**config.mk**
```make
export PLATFORM = ihp-sg13g2
export DESIGN_NAME = memory_game_engine
export DESIGN_NICKNAME = d
export VERILOG_FILES = /design/src/rtl/memory_game_pkg.sv /design/src/rtl/memory_game_lfsr.sv /design/src/rtl/memory_game_engine.sv
export SDC_FILE = /design/constraint.sdc
export NUM_CORES = 1
export LEC_CHECK = 0
export BUFFER_PORTS_ARGS = -buffer_cell sg13g2_buf_2
export CELL_PAD_IN_SITES_DETAIL_PLACEMENT = 1
export CELL_PAD_IN_SITES_GLOBAL_PLACEMENT = 1
export CORE_ASPECT_RATIO = 0.5
export CORE_MARGIN = 22
export CORE_UTILIZATION = 30
export CTS_BUF_LIST = sg13g2_buf_8
export DETAILED_ROUTE_END_ITERATION = 10
export PLACE_DENSITY = 0.61
export SLEW_MARGIN = 15
export SYNTH_ARGS = -nofsm -noshare
export SYNTH_HDL_FRONTEND = slang
export SYNTH_SLANG_ARGS = --single-unit
```
**constraint.sdc**
```tcl
create_clock -name clk -period 2.4 [get_ports clk]
set_input_delay 0.24 -clock clk [delete_from_list [all_inputs] [get_ports clk]]
set_output_delay 0.24 -clock clk [all_outputs]
set_load 0.005 [all_outputs]
```
**src/rtl/memory_game_pkg.sv**
```systemverilog
// Shared types and helpers for the Simon-style memory game engine.
package memory_game_pkg;

  typedef enum logic [2:0] {
    IDLE     = 3'd0,
    APPEND   = 3'd1,
    SHOW_ON  = 3'd2,
    SHOW_GAP = 3'd3,
    WAIT_IN  = 3'd4,
    WIN      = 3'd5,
    LOSE     = 3'd6
  } state_t;

  localparam logic [15:0] LFSR_MASK = 16'hB400;

  // One right shift of the Galois LFSR; the mask is folded in when a one falls out.
  function automatic logic [15:0] lfsr_next(input logic [15:0] cur);
    lfsr_next = {1'b0, cur[15:1]} ^ (cur[0] ? LFSR_MASK : 16'h0000);
  endfunction

endpackage

```
**src/rtl/memory_game_lfsr.sv**
```systemverilog
// Free-running 16-bit Galois LFSR used as the symbol source.
module memory_game_lfsr
  import memory_game_pkg::*;
#(
  parameter logic [15:0] SEED = 16'hACE1
) (
  input  logic        clk,
  input  logic        rst,
  output logic [15:0] q
);

  // Advance every cycle regardless of game state.
  always_ff @(posedge clk or posedge rst) begin
    if (rst) begin
      q <= SEED;
    end else begin
      q <= lfsr_next(q);
    end
  end

endmodule

```
**src/rtl/memory_game_engine.sv**
```systemverilog
// Memory game core: grows a random sequence, replays it, and checks player presses.
module memory_game_engine
  import memory_game_pkg::*;
#(
  parameter int          NUM_BUTTONS    = 4,
  parameter int          MAX_LEVEL      = 16,
  parameter int          SHOW_CYCLES    = 8,
  parameter int          GAP_CYCLES     = 2,
  parameter int          TIMEOUT_CYCLES = 64,
  parameter logic [15:0] SEED           = 16'hACE1,
  localparam int         BW             = $clog2(NUM_BUTTONS),
  localparam int         LW             = $clog2(MAX_LEVEL + 1)
) (
  input  logic          clk,
  input  logic          rst,
  input  logic          start,
  input  logic          btn_valid,
  input  logic [BW-1:0] btn_id,
  output logic          show_valid,
  output logic [BW-1:0] show_id,
  output logic [LW-1:0] level,
  output logic          win,
  output logic          lose,
  output logic [2:0]    state_o
);

  // Sequence store is rounded up to a power of two so idx/level slices index it cleanly.
  localparam int AW    = (MAX_LEVEL > 1) ? $clog2(MAX_LEVEL) : 1;
  localparam int DEPTH = 1 << AW;
  localparam int T_A   = (SHOW_CYCLES > GAP_CYCLES) ? SHOW_CYCLES : GAP_CYCLES;
  localparam int T_MAX = (TIMEOUT_CYCLES > T_A) ? TIMEOUT_CYCLES : T_A;
  localparam int TW    = $clog2(T_MAX + 1);

  state_t          state;
  state_t          state_next;
  logic [LW-1:0]   level_next;
  logic [LW-1:0]   idx;
  logic [LW-1:0]   idx_next;
  logic [TW-1:0]   tmr;
  logic [TW-1:0]   tmr_next;
  logic [BW-1:0]   seq [DEPTH];
  logic            seq_we;
  logic [15:0]     lfsr_q;
  logic [BW-1:0]   symbol;
  logic [BW-1:0]   cur_sym;
  logic            at_last;
  logic            unused_lfsr_bits;

  memory_game_lfsr #(.SEED(SEED)) u_lfsr (
    .clk (clk),
    .rst (rst),
    .q   (lfsr_q)
  );

  assign symbol           = lfsr_q[BW-1:0];
  assign unused_lfsr_bits = ^lfsr_q[15:BW];
  assign cur_sym          = seq[idx[AW-1:0]];
  assign at_last          = (idx == (level - LW'(1)));

  // State and counter registers.
  always_ff @(posedge clk or posedge rst) begin
    if (rst) begin
      state <= IDLE;
      level <= '0;
      idx   <= '0;
      tmr   <= '0;
    end else begin
      state <= state_next;
      level <= level_next;
      idx   <= idx_next;
      tmr   <= tmr_next;
    end
  end

  // Sequence storage; contents after reset are don't-care.
  always_ff @(posedge clk) begin
    if (seq_we) begin
      seq[level[AW-1:0]] <= symbol;
    end
  end

  // Next-state and counter control.
  always_comb begin
    state_next = state;
    level_next = level;
    idx_next   = idx;
    tmr_next   = tmr;
    seq_we     = 1'b0;
    case (state)
      IDLE, WIN, LOSE: begin
        if (start) begin
          level_next = '0;
          state_next = APPEND;
        end else begin
          state_next = state;
        end
      end
      APPEND: begin
        seq_we     = 1'b1;
        level_next = level + LW'(1);
        idx_next   = '0;
        tmr_next   = '0;
        state_next = SHOW_ON;
      end
      SHOW_ON: begin
        if (tmr == TW'(SHOW_CYCLES - 1)) begin
          tmr_next   = '0;
          state_next = SHOW_GAP;
        end else begin
          tmr_next = tmr + TW'(1);
        end
      end
      SHOW_GAP: begin
        if (tmr == TW'(GAP_CYCLES - 1)) begin
          tmr_next = '0;
          if (at_last) begin
            idx_next   = '0;
            state_next = WAIT_IN;
          end else begin
            idx_next   = idx + LW'(1);
            state_next = SHOW_ON;
          end
        end else begin
          tmr_next = tmr + TW'(1);
        end
      end
      WAIT_IN: begin
        // A press on the timeout cycle takes priority over the timeout.
        if (btn_valid) begin
          if (btn_id != cur_sym) begin
            state_next = LOSE;
          end else if (at_last) begin
            state_next = (level == LW'(MAX_LEVEL)) ? WIN : APPEND;
          end else begin
            idx_next = idx + LW'(1);
            tmr_next = '0;
          end
        end else if (tmr == TW'(TIMEOUT_CYCLES - 1)) begin
          state_next = LOSE;
        end else begin
          tmr_next = tmr + TW'(1);
        end
      end
      default: begin
        state_next = IDLE;
      end
    endcase
  end

  // Moore output decode.
  always_comb begin
    show_valid = (state == SHOW_ON);
    show_id    = show_valid ? cur_sym : '0;
    win        = (state == WIN);
    lose       = (state == LOSE);
    state_o    = state;
  end

endmodule

```
**ihp-sg13g2_excerpts/config.mk**
```make
# Some lines of ihp-sg13g2/config.mk
# A value set with ?= is a default, which the design's own settings replace.
export DONT_USE_CELLS += \
sg13g2_lgcp_1 \
sg13g2_sighold \
sg13g2_slgcp_1 \
sg13g2_dfrbp_2
export IO_PLACER_V ?= Metal2
export IO_PLACER_H ?= Metal3
export CORE_MARGIN ?= 17.5
export PLACE_DENSITY ?= 0.65
export MIN_ROUTING_LAYER    ?= Metal2
export MAX_ROUTING_LAYER    ?= Metal5
```
**ihp-sg13g2_excerpts/tech.lef**
```lef
# Some lines of ihp-sg13g2/lef/sg13g2_tech.lef
LAYER Metal2
  TYPE ROUTING ;
  DIRECTION VERTICAL ;
  PITCH 0.48 ;
  WIDTH 0.20 ;
END Metal2
LAYER Metal3
  TYPE ROUTING ;
  DIRECTION HORIZONTAL ;
  PITCH 0.42 ;
  WIDTH 0.20 ;
END Metal3
LAYER Metal4
  TYPE ROUTING ;
  DIRECTION VERTICAL ;
  PITCH 0.48 ;
  WIDTH 0.20 ;
END Metal4
LAYER Metal5
  TYPE ROUTING ;
  DIRECTION HORIZONTAL ;
  PITCH 0.42 ;
  WIDTH 0.20 ;
END Metal5
# Some lines of ihp-sg13g2/lef/sg13g2_stdcell.lef
SITE CoreSite
  CLASS CORE ;
  SIZE 0.48 BY 3.78 ;
END CoreSite
```
**ihp-sg13g2_excerpts/setRC.tcl**
```tcl
# Some lines of ihp-sg13g2/setRC.tcl
# Resistance in kohm and capacitance in pF, per um of wire. Final timing uses extracted values instead.
set_layer_rc -layer Metal2 -resistance 2.53519E-03 -capacitance 1.69121E-04
set_layer_rc -layer Metal3 -resistance 1.54329E-03 -capacitance 1.82832E-04
set_layer_rc -layer Metal4 -resistance 6.31424E-04 -capacitance 1.66454E-04
set_layer_rc -layer Metal5 -resistance 6.84051E-04 -capacitance 8.57431E-05
set_wire_rc -signal -resistance 2.07259E-03 -capacitance 1.73072E-04
set_wire_rc -clock -resistance 2.48603E-03 -capacitance 1.44812E-04
```
**ihp-sg13g2_excerpts/cells.lib**
```liberty
/* Excerpt of the cell library that the flow read, with its values unchanged. It holds, for a
   selection of cell families, the type with the most total area after synthesis of the first run.
   It also covers part of the worst setup path after layout of the first run. Delay tables are given
   for some arcs of that path, cut to the rows and columns near its slews and loads. Of an arc's
   conditions, only those that set its delay on the path are kept. Other cells, attributes and
   tables are omitted. */
/* ihp-sg13g2/lib/sg13g2_stdcell_typ_1p20V_25C.lib */
library (sg13g2_stdcell_typ_1p20V_25C) {
  delay_model : table_lookup;
  capacitive_load_unit (1,pf);
  leakage_power_unit : "1pW";
  time_unit : "1ns";
  voltage_unit : "1V";
  nom_temperature : 25;
  nom_voltage : 1.2;
  operating_conditions (sg13g2_stdcell_typ_1p20V_25C) {
    process : 1;
    temperature : 25;
    voltage : 1.2;
  }
  lu_table_template (TIMING_DELAY_7x7ds1) {
    variable_1 : input_net_transition;
    variable_2 : total_output_net_capacitance;
  }
  cell (sg13g2_a21o_1) {
    area : 12.7008;
    pin (X) {
      direction : "output";
      function : "((A1*A2)+B1)";
      max_capacitance : 0.3;
      timing () {
        related_pin : "B1";
        timing_sense : positive_unate;
        timing_type : combinational;
        when : "(A1 * !A2)";
        cell_rise (TIMING_DELAY_7x7ds1) {
          index_1 ("0.174, 0.3294, 0.6408");
          index_2 ("0.001, 0.0234");
          values ( \
            "0.1082, 0.178382", \
            "0.137853, 0.21279", \
            "0.178423, 0.263195" \
          );
        }
      }
    }
    pin (A1) {
      direction : "input";
      capacitance : 0.00271758;
      rise_capacitance : 0.00270998;
      fall_capacitance : 0.00272519;
    }
    pin (A2) {
      direction : "input";
      capacitance : 0.00280734;
      rise_capacitance : 0.00285139;
      fall_capacitance : 0.00276328;
    }
    pin (B1) {
      direction : "input";
      capacitance : 0.00263163;
      rise_capacitance : 0.00269596;
      fall_capacitance : 0.00256731;
    }
  }
  cell (sg13g2_and2_1) {
    area : 9.072;
    pin (X) {
      direction : "output";
      function : "(A*B)";
      max_capacitance : 0.3;
      timing () {
        related_pin : "A";
        timing_sense : positive_unate;
        timing_type : combinational;
        cell_fall (TIMING_DELAY_7x7ds1) {
          index_1 ("0.3294, 0.6408, 1.263");
          index_2 ("0.0234, 0.039");
          values ( \
            "0.202738, 0.237988", \
            "0.249424, 0.284744", \
            "0.309959, 0.347951" \
          );
        }
      }
    }
    pin (A) {
      direction : "input";
      capacitance : 0.00254256;
      rise_capacitance : 0.00254437;
      fall_capacitance : 0.00254074;
    }
    pin (B) {
      direction : "input";
      capacitance : 0.00253612;
      rise_capacitance : 0.0025895;
      fall_capacitance : 0.00248274;
    }
  }
  cell (sg13g2_dfrbpq_1) {
    area : 48.9888;
    cell_leakage_power : 510.516;
    pin (Q) {
      direction : "output";
      function : "IQ";
      max_capacitance : 0.3;
      timing () {
        related_pin : "CLK";
        timing_sense : non_unate;
        timing_type : rising_edge;
        cell_rise (TIMING_DELAY_7x7ds1) {
          index_1 ("0.0186, 0.0966, 0.174");
          index_2 ("0.0648, 0.108");
          values ( \
            "0.336742, 0.456284", \
            "0.374646, 0.494267", \
            "0.400172, 0.519756" \
          );
        }
      }
    }
    pin (CLK) {
      direction : "input";
      capacitance : 0.00276968;
      rise_capacitance : 0.00296935;
      fall_capacitance : 0.00253673;
    }
    pin (D) {
      direction : "input";
      capacitance : 0.00141962;
      rise_capacitance : 0.00140953;
      fall_capacitance : 0.00142972;
    }
    pin (RESET_B) {
      direction : "input";
      capacitance : 0.00508666;
      rise_capacitance : 0.00509659;
      fall_capacitance : 0.00507838;
    }
    ff (IQ,IQN) {
      clear : "RESET_B'";
      clocked_on : "CLK";
      next_state : "D";
    }
  }
  cell (sg13g2_mux2_1) {
    area : 18.144;
    cell_leakage_power : 246.339;
    pin (X) {
      direction : "output";
      function : "(!S*A0)+(S*A1)";
      max_capacitance : 0.3;
    }
    pin (A0) {
      direction : "input";
      capacitance : 0.00278055;
      rise_capacitance : 0.00282301;
      fall_capacitance : 0.00273808;
    }
    pin (A1) {
      direction : "input";
      capacitance : 0.00288461;
      rise_capacitance : 0.0029269;
      fall_capacitance : 0.00284232;
    }
    pin (S) {
      direction : "input";
      capacitance : 0.00505031;
      rise_capacitance : 0.00509659;
      fall_capacitance : 0.00500403;
    }
  }
  cell (sg13g2_nand4_1) {
    area : 10.8864;
    pin (Y) {
      direction : "output";
      function : "!(A*B*C*D)";
      max_capacitance : 0.3;
      timing () {
        related_pin : "D";
        timing_sense : negative_unate;
        timing_type : combinational;
        cell_fall (TIMING_DELAY_7x7ds1) {
          index_1 ("0.0186, 0.0966");
          index_2 ("0.0234, 0.039");
          values ( \
            "0.26089, 0.383439", \
            "0.289985, 0.412895" \
          );
        }
      }
    }
    pin (A) {
      direction : "input";
      capacitance : 0.00287103;
      rise_capacitance : 0.00290247;
      fall_capacitance : 0.00283958;
    }
    pin (B) {
      direction : "input";
      capacitance : 0.00301034;
      rise_capacitance : 0.00310698;
      fall_capacitance : 0.00291369;
    }
    pin (C) {
      direction : "input";
      capacitance : 0.00302907;
      rise_capacitance : 0.00313842;
      fall_capacitance : 0.00291972;
    }
    pin (D) {
      direction : "input";
      capacitance : 0.00299934;
      rise_capacitance : 0.00312127;
      fall_capacitance : 0.00287742;
    }
  }
  cell (sg13g2_nor2_1) {
    area : 7.2576;
    cell_leakage_power : 82.9235;
    pin (Y) {
      direction : "output";
      function : "!(A+B)";
      max_capacitance : 0.3;
    }
    pin (A) {
      direction : "input";
      capacitance : 0.00304068;
      rise_capacitance : 0.00301218;
      fall_capacitance : 0.00306918;
    }
    pin (B) {
      direction : "input";
      capacitance : 0.00291906;
      rise_capacitance : 0.00299277;
      fall_capacitance : 0.00284534;
    }
  }
  cell (sg13g2_nor3_1) {
    area : 9.072;
    pin (Y) {
      direction : "output";
      function : "!(A+B+C)";
      max_capacitance : 0.3;
      timing () {
        related_pin : "A";
        timing_sense : negative_unate;
        timing_type : combinational;
        cell_rise (TIMING_DELAY_7x7ds1) {
          index_1 ("0.0186, 0.0966, 0.174");
          index_2 ("0.001, 0.0234, 0.039");
          values ( \
            "0.0767666, 0.275602, 0.412142", \
            "0.10234, 0.302984, 0.439952", \
            "0.117871, 0.324683, 0.461865" \
          );
        }
      }
    }
    pin (A) {
      direction : "input";
      capacitance : 0.00301098;
      rise_capacitance : 0.00297013;
      fall_capacitance : 0.00305182;
    }
    pin (B) {
      direction : "input";
      capacitance : 0.00302226;
      rise_capacitance : 0.00301265;
      fall_capacitance : 0.00303188;
    }
    pin (C) {
      direction : "input";
      capacitance : 0.00289876;
      rise_capacitance : 0.00297618;
      fall_capacitance : 0.00282134;
    }
  }
  cell (sg13g2_o21ai_1) {
    area : 9.072;
    pin (Y) {
      direction : "output";
      function : "!((A1+A2)*B1)";
      max_capacitance : 0.3;
      timing () {
        related_pin : "A1";
        timing_sense : negative_unate;
        timing_type : combinational;
        cell_rise (TIMING_DELAY_7x7ds1) {
          index_1 ("0.0186, 0.0966");
          index_2 ("0.001, 0.0234, 0.039");
          values ( \
            "0.0668415, 0.223627, 0.330984", \
            "0.0953483, 0.256032, 0.363672" \
          );
        }
      }
    }
    pin (A1) {
      direction : "input";
      capacitance : 0.00337155;
      rise_capacitance : 0.00346418;
      fall_capacitance : 0.00327892;
    }
    pin (A2) {
      direction : "input";
      capacitance : 0.0033406;
      rise_capacitance : 0.00352754;
      fall_capacitance : 0.00315366;
    }
    pin (B1) {
      direction : "input";
      capacitance : 0.00320963;
      rise_capacitance : 0.00329962;
      fall_capacitance : 0.00311964;
    }
  }
}
```
== Word level (Yosys, flattened, before mapping) ==
Memory sizes are Yosys's and may differ from the RTL's.
Cells that the tools add are included.
Word-level totals
  bits in registers: 36
  RAM bits: 32
  memories kept: 1
Memory list
  seq: words 16, width 2, read ports 1, clocked after memory_dff 0, write ports 1, line memory_game_engine.sv:41  | logic [BW-1:0] seq [DEPTH];
Cells by class
  $add $sub $neg: 4
  equality and inequality tests: 23
  mux-type cells: 30
  bitwise logic cells: 1
  reduce and logical (&&, ||, !) cells: 9
Operators with widths (count)
  two-way mux 7 bit: 6
  two-way mux 5 bit: 6
  case mux 7 bit (4 select lines): 1
  two-way mux 3 bit: 9
  two-way mux 16 bit: 1
  bitwise XOR 15 x 16 -> 16 bit: 1
  case mux 3 bit (5 select lines): 1
  case mux 5 bit (3 select lines): 1
  inequality test 3 bit, second input constant: 4
  adder 5 x 1 -> 5 bit, second input constant: 2
  inequality test 2 bit, second input constant: 5
  case mux 5 bit (2 select lines): 1
  AND reduction 5 bit: 2
  equality test 3 bit, second input constant: 3
  adder 7 x 1 -> 7 bit, second input constant: 1
  equality test 7 x 1 -> 1 bit, second input constant: 1
  equality test 7 x 3 -> 1 bit, second input constant: 1
  equality test 7 x 6 -> 1 bit, second input constant: 1
  equality test 3 x 2 -> 1 bit, second input constant: 2
  equality test 5 bit: 1
  equality test 5 bit, second input constant: 1
  subtractor 5 x 1 -> 5 bit, second input constant: 1
  inequality test 4 bit, second input constant: 1
  AND reduction 4 bit: 1
  other kinds (11): 13

== Logic depth before layout (Yosys ltp) ==
Gate-level depths: netlist of the first run.
  depth in word-level cells: 6
  mapped depth: 10
  gate-level depth less buffers: 7

== Hierarchy ==
From an unflattened synthesis of the first run, not the netlist that was laid out.
Second synthesis, totals
  cells, all modules: 345
  area total of the unflattened synthesis: 6377.4 um^2
Modules (own cells, without submodules)
  memory_game_engine: instances 1, cells each 314, area an instance 5484.7 um^2, sequential area each 2547.4 um^2
  memory_game_lfsr: instances 1, cells each 31, area an instance 892.7 um^2, sequential area each 783.8 um^2

== Worst setup path after synthesis of the first run ==
Ideal clock, no wire load.
  path type: flip-flop to flip-flop
  start point: register idx[0]
  end point: register tmr[0]
  data arrival time: 1.276 ns
  setup slack: 1.007 ns
  stages on the path, launching flop included: 11
  buffers on the path: 3
  clock period less this slack: 1.393 ns
  cells stage by stage: dfrbpq_1 -> buf_8 -> buf_16 -> mux2_1 -> a22oi_1 -> a21o_1 -> nand4_1 -> nand4_1 -> buf_4 -> nor2b_2 -> a21o_1
On the way
  word-level cells in the longest chain between the ends: 4
  elaborated cells between the ends (all ways): 6
Ends and longest elaborated chain
  start: declaration: line memory_game_engine.sv:37  | logic [LW-1:0] idx;
  start signal: assignment: line memory_game_engine.sv:70  | idx <= idx_next;
  memory (16 x 2 bit)
  inequality test 2 bit: line memory_game_engine.sv:130  | if (btn_id != cur_sym) begin
  inequality test 3 bit (no source line)
  AND reduction 4 bit (no source line) (*)
  end signal: assignment: line memory_game_engine.sv:71  | tmr <= tmr_next;
  end: declaration: line memory_game_engine.sv:39  | logic [TW-1:0] tmr;
Mark *: on every way between the ends. The rest lies on a longest branch, timed or not.
A chain may end at the register's enable or synchronous reset.

== Worst setup path in the final report of the first run ==
  start point: register idx[0]
  end point: register idx[4]
On the way
  word-level cells in the longest chain between the ends: 5
  elaborated cells between the ends (all ways): 13
Ends and longest elaborated chain
  adder 5 x 1 -> 5 bit: line memory_game_engine.sv:120, memory_game_engine.sv:135
  two-way mux 5 bit: line memory_game_engine.sv:132  | end else if (at_last) begin
  two-way mux 5 bit: line memory_game_engine.sv:130
  two-way mux 5 bit: line memory_game_engine.sv:129  | if (btn_valid) begin
  case mux 5 bit (3 select lines): line memory_game_engine.sv:89  | case (state)
Several ways; a longest one is shown, not always the timed one. The select of a mux whose other input is x is not followed.

== Use of the excerpt's cells after synthesis of the first run ==
Instances and area
  dfrbpq_1: count 68, total area 3331.2 um^2
  mux2_1: count 38, total area 689.5 um^2
  nor2_1: count 29, total area 210.5 um^2
  a21o_1: count 15, total area 190.5 um^2
  o21ai_1: count 21, total area 190.5 um^2
  and2_1: count 14, total area 127.0 um^2
  nor3_1: count 7, total area 63.5 um^2
  nand4_1: count 3, total area 32.7 um^2
  types not in the excerpt (23): count 158, total area 1661.6 um^2
  total: count 353, total area 6497.0 um^2

== Slew, load and delay along the final worst setup path of the first run ==
With extracted wires. A load is pins plus wire; the timer also models wire resistance, so a delay can differ from the table's value at that load.
Start of the path
  path type: flip-flop to flip-flop
  launch clock arrival: 0.2291 ns
Arc by arc
  dfrbpq_1: pins CLK -> Q, edges rise -> rise, wire delay to the input 0.0000 ns, input slew 0.0297 ns, fanout 8, load 0.0682 pF, cell delay 0.3505 ns, arrival at the output 0.5796 ns
  buf_1: pins A -> X, edges rise -> rise, wire delay to the input 0.0004 ns, input slew 0.2795 ns, fanout 6, load 0.0245 pF, cell delay 0.1953 ns, arrival at the output 0.7753 ns
  nand2b_1: pins A_N -> Y, edges rise -> rise, wire delay to the input 0.0003 ns, input slew 0.1075 ns, fanout 1, load 0.0048 pF, cell delay 0.0997 ns, arrival at the output 0.8754 ns
  a221oi_1: pins B2 -> Y, edges rise -> fall, wire delay to the input 0.0000 ns, input slew 0.0454 ns, fanout 1, load 0.0056 pF, cell delay 0.0804 ns, arrival at the output 0.9558 ns
  nor3_1: pins A -> Y, edges fall -> rise, wire delay to the input 0.0001 ns, input slew 0.0817 ns, fanout 3, load 0.0117 pF, cell delay 0.1934 ns, arrival at the output 1.1492 ns
  a21o_1: pins B1 -> X, edges rise -> rise, wire delay to the input 0.0002 ns, input slew 0.1789 ns, fanout 3, load 0.0152 pF, cell delay 0.1535 ns, arrival at the output 1.3029 ns
  nand4_1: pins D -> Y, edges rise -> fall, wire delay to the input 0.0001 ns, input slew 0.0750 ns, fanout 7, load 0.0335 pF, cell delay 0.3613 ns, arrival at the output 1.6642 ns
  and2_1: pins A -> X, edges fall -> fall, wire delay to the input 0.0002 ns, input slew 0.3889 ns, fanout 5, load 0.0274 pF, cell delay 0.2205 ns, arrival at the output 1.8849 ns
  o21ai_1: pins A1 -> Y, edges fall -> rise, wire delay to the input 0.0004 ns, input slew 0.0954 ns, fanout 1, load 0.0043 pF, cell delay 0.1186 ns, arrival at the output 2.0039 ns
End of the path
  data arrival time: 2.0039 ns
  required time: 2.4967 ns
  setup slack: 0.4928 ns

==> results of run 1 <==
-- final cells by class --
class | instances | area [sq um]
Timing Repair Buffer | 42 | 354
Tie cell | 32 | 232
Fill cell | 1510 | 13900
Clock buffer | 17 | 401
Multi-Input combinational cell | 251 | 2870
Clock inverter | 12 | 65.3
Inverter | 15 | 81.6
Sequential cell | 68 | 3330
-- logic make-up (layout without fill, tap and decap cells) --
group           after synthesis  count (layout)  share of synthesized area (%)
flops                        68              68                           51.3
other cells                   1              32                          0.112
mux                          43              43                           13.5
simple gates                136             136                           18.6
xor+xnor                      8               8                           1.79
buf+inv                      33              86                           4.38
compound gates               64              64                           10.3
-- state kept, by name (all words and copies together) (netlist names) --
register and count:
seq 32, u_lfsr.q 16, tmr 7, idx 5, level 5, state_o 3
-- through the flow --
step                      instance area [sq um]  util [%]  hold slack, ns
after floorplan                            6720         -           0.184
after global placement                     6870      32.4           0.185
final                                      7340      34.6           0.194
after global routing                       7340      34.6           0.197
after CTS                                  7340      34.6           0.196
after detailed placement                   6870      32.4           0.187
-- per-layer routing --
metal   track usage, %  wire length, um
Metal5               0                0
Metal4               0               69
Metal3            7.31             5380
Metal2            11.5             6740
-- where the power goes --
| group | internal [uW] | total, uW | switching, uW |
|---|---|---|---|
| clock | 529 | 865 | 334 |
| combinational | 494 | 994 | 501 |
| sequential | 1760 | 1910 | 150 |
-- cells in the final DEF, fill, tap and decap left out, drive strengths merged, types with 5 or more instances in the layout --
master,instances
mux2,38
nor2b,19
o21ai,21
nand3b,9
nand2b,9
xor2,5
nand3,13
or2,6
dfrbpq,68
inv,27
nor2,29
and2,14
mux4,5
nor3,7
buf,59
tiehi,32
a21o,15
a22oi,10
a21oi,15
nand2,20
-- worst max path at each step --
stage                                     to  cells past startpoint
after floorplan           tmr[0]$_DFFE_PP0P_                     10
after global placement    tmr[5]$_DFFE_PP0P_                      6
after detailed placement  tmr[1]$_DFFE_PP0P_                      8
after CTS                 idx[4]$_DFFE_PP0P_                      8
after global routing      idx[4]$_DFFE_PP0P_                      8
final                     idx[4]$_DFFE_PP0P_                      8
-- worst max-delay path, cell delays in order, from the launching register on --
cell	delay [ns]
dfrbpq_1	0.35
buf_1	0.20
nand2b_1	0.10
a221oi_1	0.08
nor3_1	0.19
a21o_1	0.15
nand4_1	0.36
and2_1	0.22
o21ai_1	0.12
==> flow_summary_export.csv, run 1 <==
group,metric,value,unit
global_routing,grt_pass1_wl,19.4,mm
sta,period_share,79.5,%
die,dieHeight,148,um
sta,worst_pin_slew,0.389,ns
worst_setup_path,cp.required,2.50,ns
cells_and_area,syn2layout_area_growth,13.0,%
cells_and_area,antenna_cells,0,
placed_design,place_ws,0.503,ns
worst_setup_path,r2r_start,"idx[0]$_DFFE_PP0P_",
sta,final_hold_viol_count,0,
cts,cts-buffers-inserted,17,
worst_setup_path,rr_worst_depth,8,
sta,setup_viol,0,
global_routing,antenna_found_initial,0,
synth,avgSynthCellArea,18.4,sq um
die,dieWidth,252,um
global_routing,grt_overflow,0,
global_routing,grt_max_degree,17,
worst_setup_path,rrSetupSlack,0.49,ns
sta,finalClockSkew,0.00428,ns
cts,cts_tree,"done",
placed_design,placed_cells,408,
die,design.portCount,19,
detailed_routing,drt_iter0_markers,92,
cts,ctsResizeCount,0,
detailed_routing,postRouteAntennaNets,0,
worst_setup_path,worst_setup_path_end_kind,"flop",
worst_setup_path,path_max_fanout,8,
flow_run,drv_cap,0,
min_path,hold_path_depth,0,
cts,worstSkewPairLatency,0.23,ns
detailed_routing,wl,12.2,mm
power,power.density,514,nW/um^2
cts,clk_pin_slew_worst_paths,0.03,ns
sta,max_freq,0.524,GHz
sta,drv_fanout,1,
worst_setup_path,crit-reg2reg-capture,"idx[4]$_DFFE_PP0P_",
worst_setup_path,crit_path_start,"idx[0]$_DFFE_PP0P_",
synth,synthCells,353,
min_path,hold_class,"reg2reg",
placed_design,place_congestion,0.459,
synth,synthFlopType,"dfrbpq_1",
cts,root_buffer,"buf_8",
worst_setup_path,worstPathArrival,2.00,ns
synth,yosys_warnings,1,
sta,slew_headroom,84.5,%
global_routing,grt_pass1_vias,2945,
cells_and_area,fin_cells,437,
die,initial_core_util,30.6,%
synth,synth.distinct_cells,31,
sta,finalWorstSetupSlack,0.493,ns
cts,clock_sinks,68,
die,core_region_area,21200,sq um
synth,synth-seq-cells,68,
sta,finalCriticalPeriod,1.91,ns
synth,synthTopCellsByCount,"dfrbpq_1, mux2_1, nor2_1",
outcome,outcome,"finished, violations left",
power,power.leakage,0.863,uW
sta,report.final.slew_viol_count,0,
worst_setup_path,start_kind,"flop",
cts,hold_buffers,0,
power,ir_worst_vdd,4740,uV
die,nWellTaps,0,
worst_setup_path,path_class,"reg2reg",
detailed_routing,via_count,2660,
synth,syn_area,6500,sq um
global_routing,grt_usage,4.56,%
sta,rsz0062_at_grt,"no",
synth,yosysMostFrequentCell,"dfrbpq_1",
placed_design,port_buffers,18,
cts,clk_path_buf_depth,2,
cts,cts_setup_buffers,0,
detailed_routing,drcViolationCount,0,
synth,yosysSeqAreaShare,51.3,%
die,num_rows,27,
synth,synth_top_area_share,51.3,%
outcome,violations,"fanout limit",
cts,htree_levels,4,
die,dieArea,37300,sq um
power,p_total,3770,uW
detailed_routing,drt-vias-per-instance,6.09,
detailed_routing,wire_per_inst,27.9,um
placed_design,dp_hpwl,9.33,mm
sta,tns,0,ns
synth,yosysTopAreaCell,"dfrbpq_1",
detailed_routing,dr.pass1.iters,4,
min_path,min_from,"u_lfsr.q[6]$_DFF_PP1_",
cells_and_area,nets,433,
min_path,min_to,"u_lfsr.q[5]$_DFF_PP1_",
synth,synth_area_leaders,"dfrbpq_1, mux2_1, nor2_1",
cells_and_area,drive_gt1_share,8.47,%
No activity file was read; power rests on OpenSTA's default activity.
==> run 2, diff against run 1 <==
PLACE_DENSITY = 0.63   (was 0.61)
clock period = 1.7 ns   (was 2.4 ns; I/O delays follow)
==> run 2 against run 1 <==
  * The run still ends with fanout limit unresolved
  * Total power is 42% higher
  * Non-clock buffer count is 11 higher
  * Hold slack worse by 0.0025 ns
  * Utilization is 0.48 points higher
  * Final cell count is 2.5% higher
  * Clock skew hardly changed
  * Global-route usage is 0.15 points lower
  * Sequential power is 40% higher
  * Routed wire length is 2.1% lower
  * Final area is 1.4% higher
  * Clock power is 42% higher
==> flow_summary_export.csv, run 2 (same netlist as run 1, synthesis figures left out) <==
group,metric,value,unit
outcome,outcome,"finished, violations left",
outcome,violations,"fanout limit",
placed_design,place_congestion,0.454,
cells_and_area,layout_common_cells,"dfrbpq_1, mux2_1, tiehi",
cts,clk_pin_slew_worst_paths,0.03,ns
worst_setup_path,critical-path-top-delay-family,"simple AND/OR/NAND/NOR gates",
cts,cts-buffers-inserted,17,
die,dieArea,37300,sq um
detailed_routing,drt_iter0_markers,115,
detailed_routing,metal3_length,4.97,mm
global_routing,grt_overflow,0,
cells_and_area,utilization,35.1,%
global_routing,antenna_found_initial,0,
placed_design,place_ws,0.0511,ns
cells_and_area,antenna_cells,0,
power,ir_worst_vdd,6300,uV
cts,clk_path_buf_depth,2,
cells_and_area,nets,444,
cts,hold_buffers,0,
die,core_region_area,21200,sq um
global_routing,grt_pass1_wl,18.8,mm
sta,final_hold_viol_count,0,
sta,tns,0,ns
worst_setup_path,worstPathArrival,1.71,ns
die,initial_core_util,30.6,%
cts,root_buffer,"buf_8",
sta,finalCriticalPeriod,1.60,ns
cells_and_area,syn2layout_area_growth,14.5,%
detailed_routing,drt-metal2-wl,6.93,mm
sta,setup_viol,0,
die,dieWidth,252,um
worst_setup_path,path_max_fanout,8,
sta,drv_fanout,1,
sta,max_freq,0.626,GHz
sta,rsz0062_at_grt,"no",
worst_setup_path,max_stage_delay,0.21,ns
worst_setup_path,crit_chain,"buf_8, buf_1, mux2_1, a22oi_1, a21o_1, nand4_1, nand4_1, nor2b_2, a21o_1",
cts,htree_levels,4,
detailed_routing,wl,11.9,mm
sta,slew_headroom,88.2,%
sta,report.final.slew_viol_count,0,
cts,worstSkewPairLatency,0.23,ns
die,design.portCount,19,
cells_and_area,layout_commonest_cell,"dfrbpq_1",
power,power.density,722,nW/um^2
worst_setup_path,start_kind,"flop",
detailed_routing,wire_per_inst,26.6,um
worst_setup_path,path_class,"reg2reg",
worst_setup_path,worst_setup_path_end_kind,"flop",
global_routing,grt_max_degree,17,
detailed_routing,dr.pass1.iters,4,
worst_setup_path,critical_path.slowest_cell,"dfrbpq_1",
detailed_routing,postRouteAntennaNets,0,
power,p_total,5370,uW
sta,period_share,93.9,%
worst_setup_path,critical_path_buf_inv_count,2,
cts,cts_tree,"done",
cts,clock_sinks,68,
die,dieHeight,148,um
power,power.leakage,0.859,uW
flow_run,drv_cap,0,
min_path,hold_class,"reg2reg",
sta,worst_pin_slew,0.295,ns
sta,finalWorstSetupSlack,0.103,ns
cells_and_area,drive_gt1_share,9.60,%
sta,finalClockSkew,0.00404,ns
worst_setup_path,cp.required,1.81,ns
die,num_rows,27,
die,nWellTaps,0,
global_routing,grt_pass1_vias,2862,
detailed_routing,drt-vias-per-instance,5.89,
detailed_routing,via_count,2640,
detailed_routing,dr_wl_metal4,39,um
cells_and_area,largest_reg_flops,32,
detailed_routing,drcViolationCount,0,
placed_design,port_buffers,18,
global_routing,grt_usage,4.40,%
placed_design,dp_hpwl,9.10,mm
==> run 2: power breakdown <==
| group | switching, uW | internal [uW] | total, uW |
|---|---|---|---|
| clock | 477 | 748 | 1230 |
| combinational | 749 | 728 | 1480 |
| sequential | 175 | 2490 | 2670 |
| total | 1400 | 3970 | 5370 |
==> run 2: stage by stage <==
stage / hold slack [ns] / instance area (sq um) / std cells
5_1_grt: 0.197 / 7440 / 448
2_1_floorplan: 0.184 / 6720 / 384
4_1_cts: 0.191 / 7420 / 448
3_5_place_dp: 0.185 / 6950 / 419
3_3_place_gp: 0.184 / 6950 / 419
6_report: 0.191 / 7440 / 448
==> run 2: repair_timing <==
item | 4_1_cts | 5_1_grt
setup buffers | 0 | 0
resized for setup | 0 | 6
hold endpoints to repair | 0 | 0
setup endpoints to repair | 0 | 16
==> run 2: routing by layer <==
layer	global-route usage, %	vias up	part of all wire (%)
Metal1	-	1443	-
Metal2	11.4	1185	58
Metal3	6.78	12	42
Metal4	0	0	0.33
Metal5	0	-	0
==> run 2: worst paths after layout <==
path / cells past startpoint / endpoint / slack, ns / from
worst max-delay path: 9 / tmr[6]$_DFFE_PP0P_ / 0.10 / idx[0]$_DFFE_PP0P_
worst min-delay path: 0 / u_lfsr.q[1]$_DFF_PP0_ / 0.19 / u_lfsr.q[2]$_DFF_PP0_
worst max register to register: 9 / tmr[6]$_DFFE_PP0P_ / 0.10 / idx[0]$_DFFE_PP0P_
worst min register to register: 0 / u_lfsr.q[1]$_DFF_PP0_ / 0.19 / u_lfsr.q[2]$_DFF_PP0_
max in group asynchronous: 3 / idx[3]$_DFFE_PP0P_ / 1.10 / rst
min in group asynchronous: 2 / u_lfsr.q[6]$_DFF_PP1_ / 0.29 / rst
==> run 2: final cells by class <==
class	count	area, sq um
flip-flops and latches	68	3330
clock inverters	12	65.3
clock buffers	17	401
repair buffers	53	439
fillers	1488	13800
tie cells	32	232
multi-input cells	251	2890
inverters	15	81.6
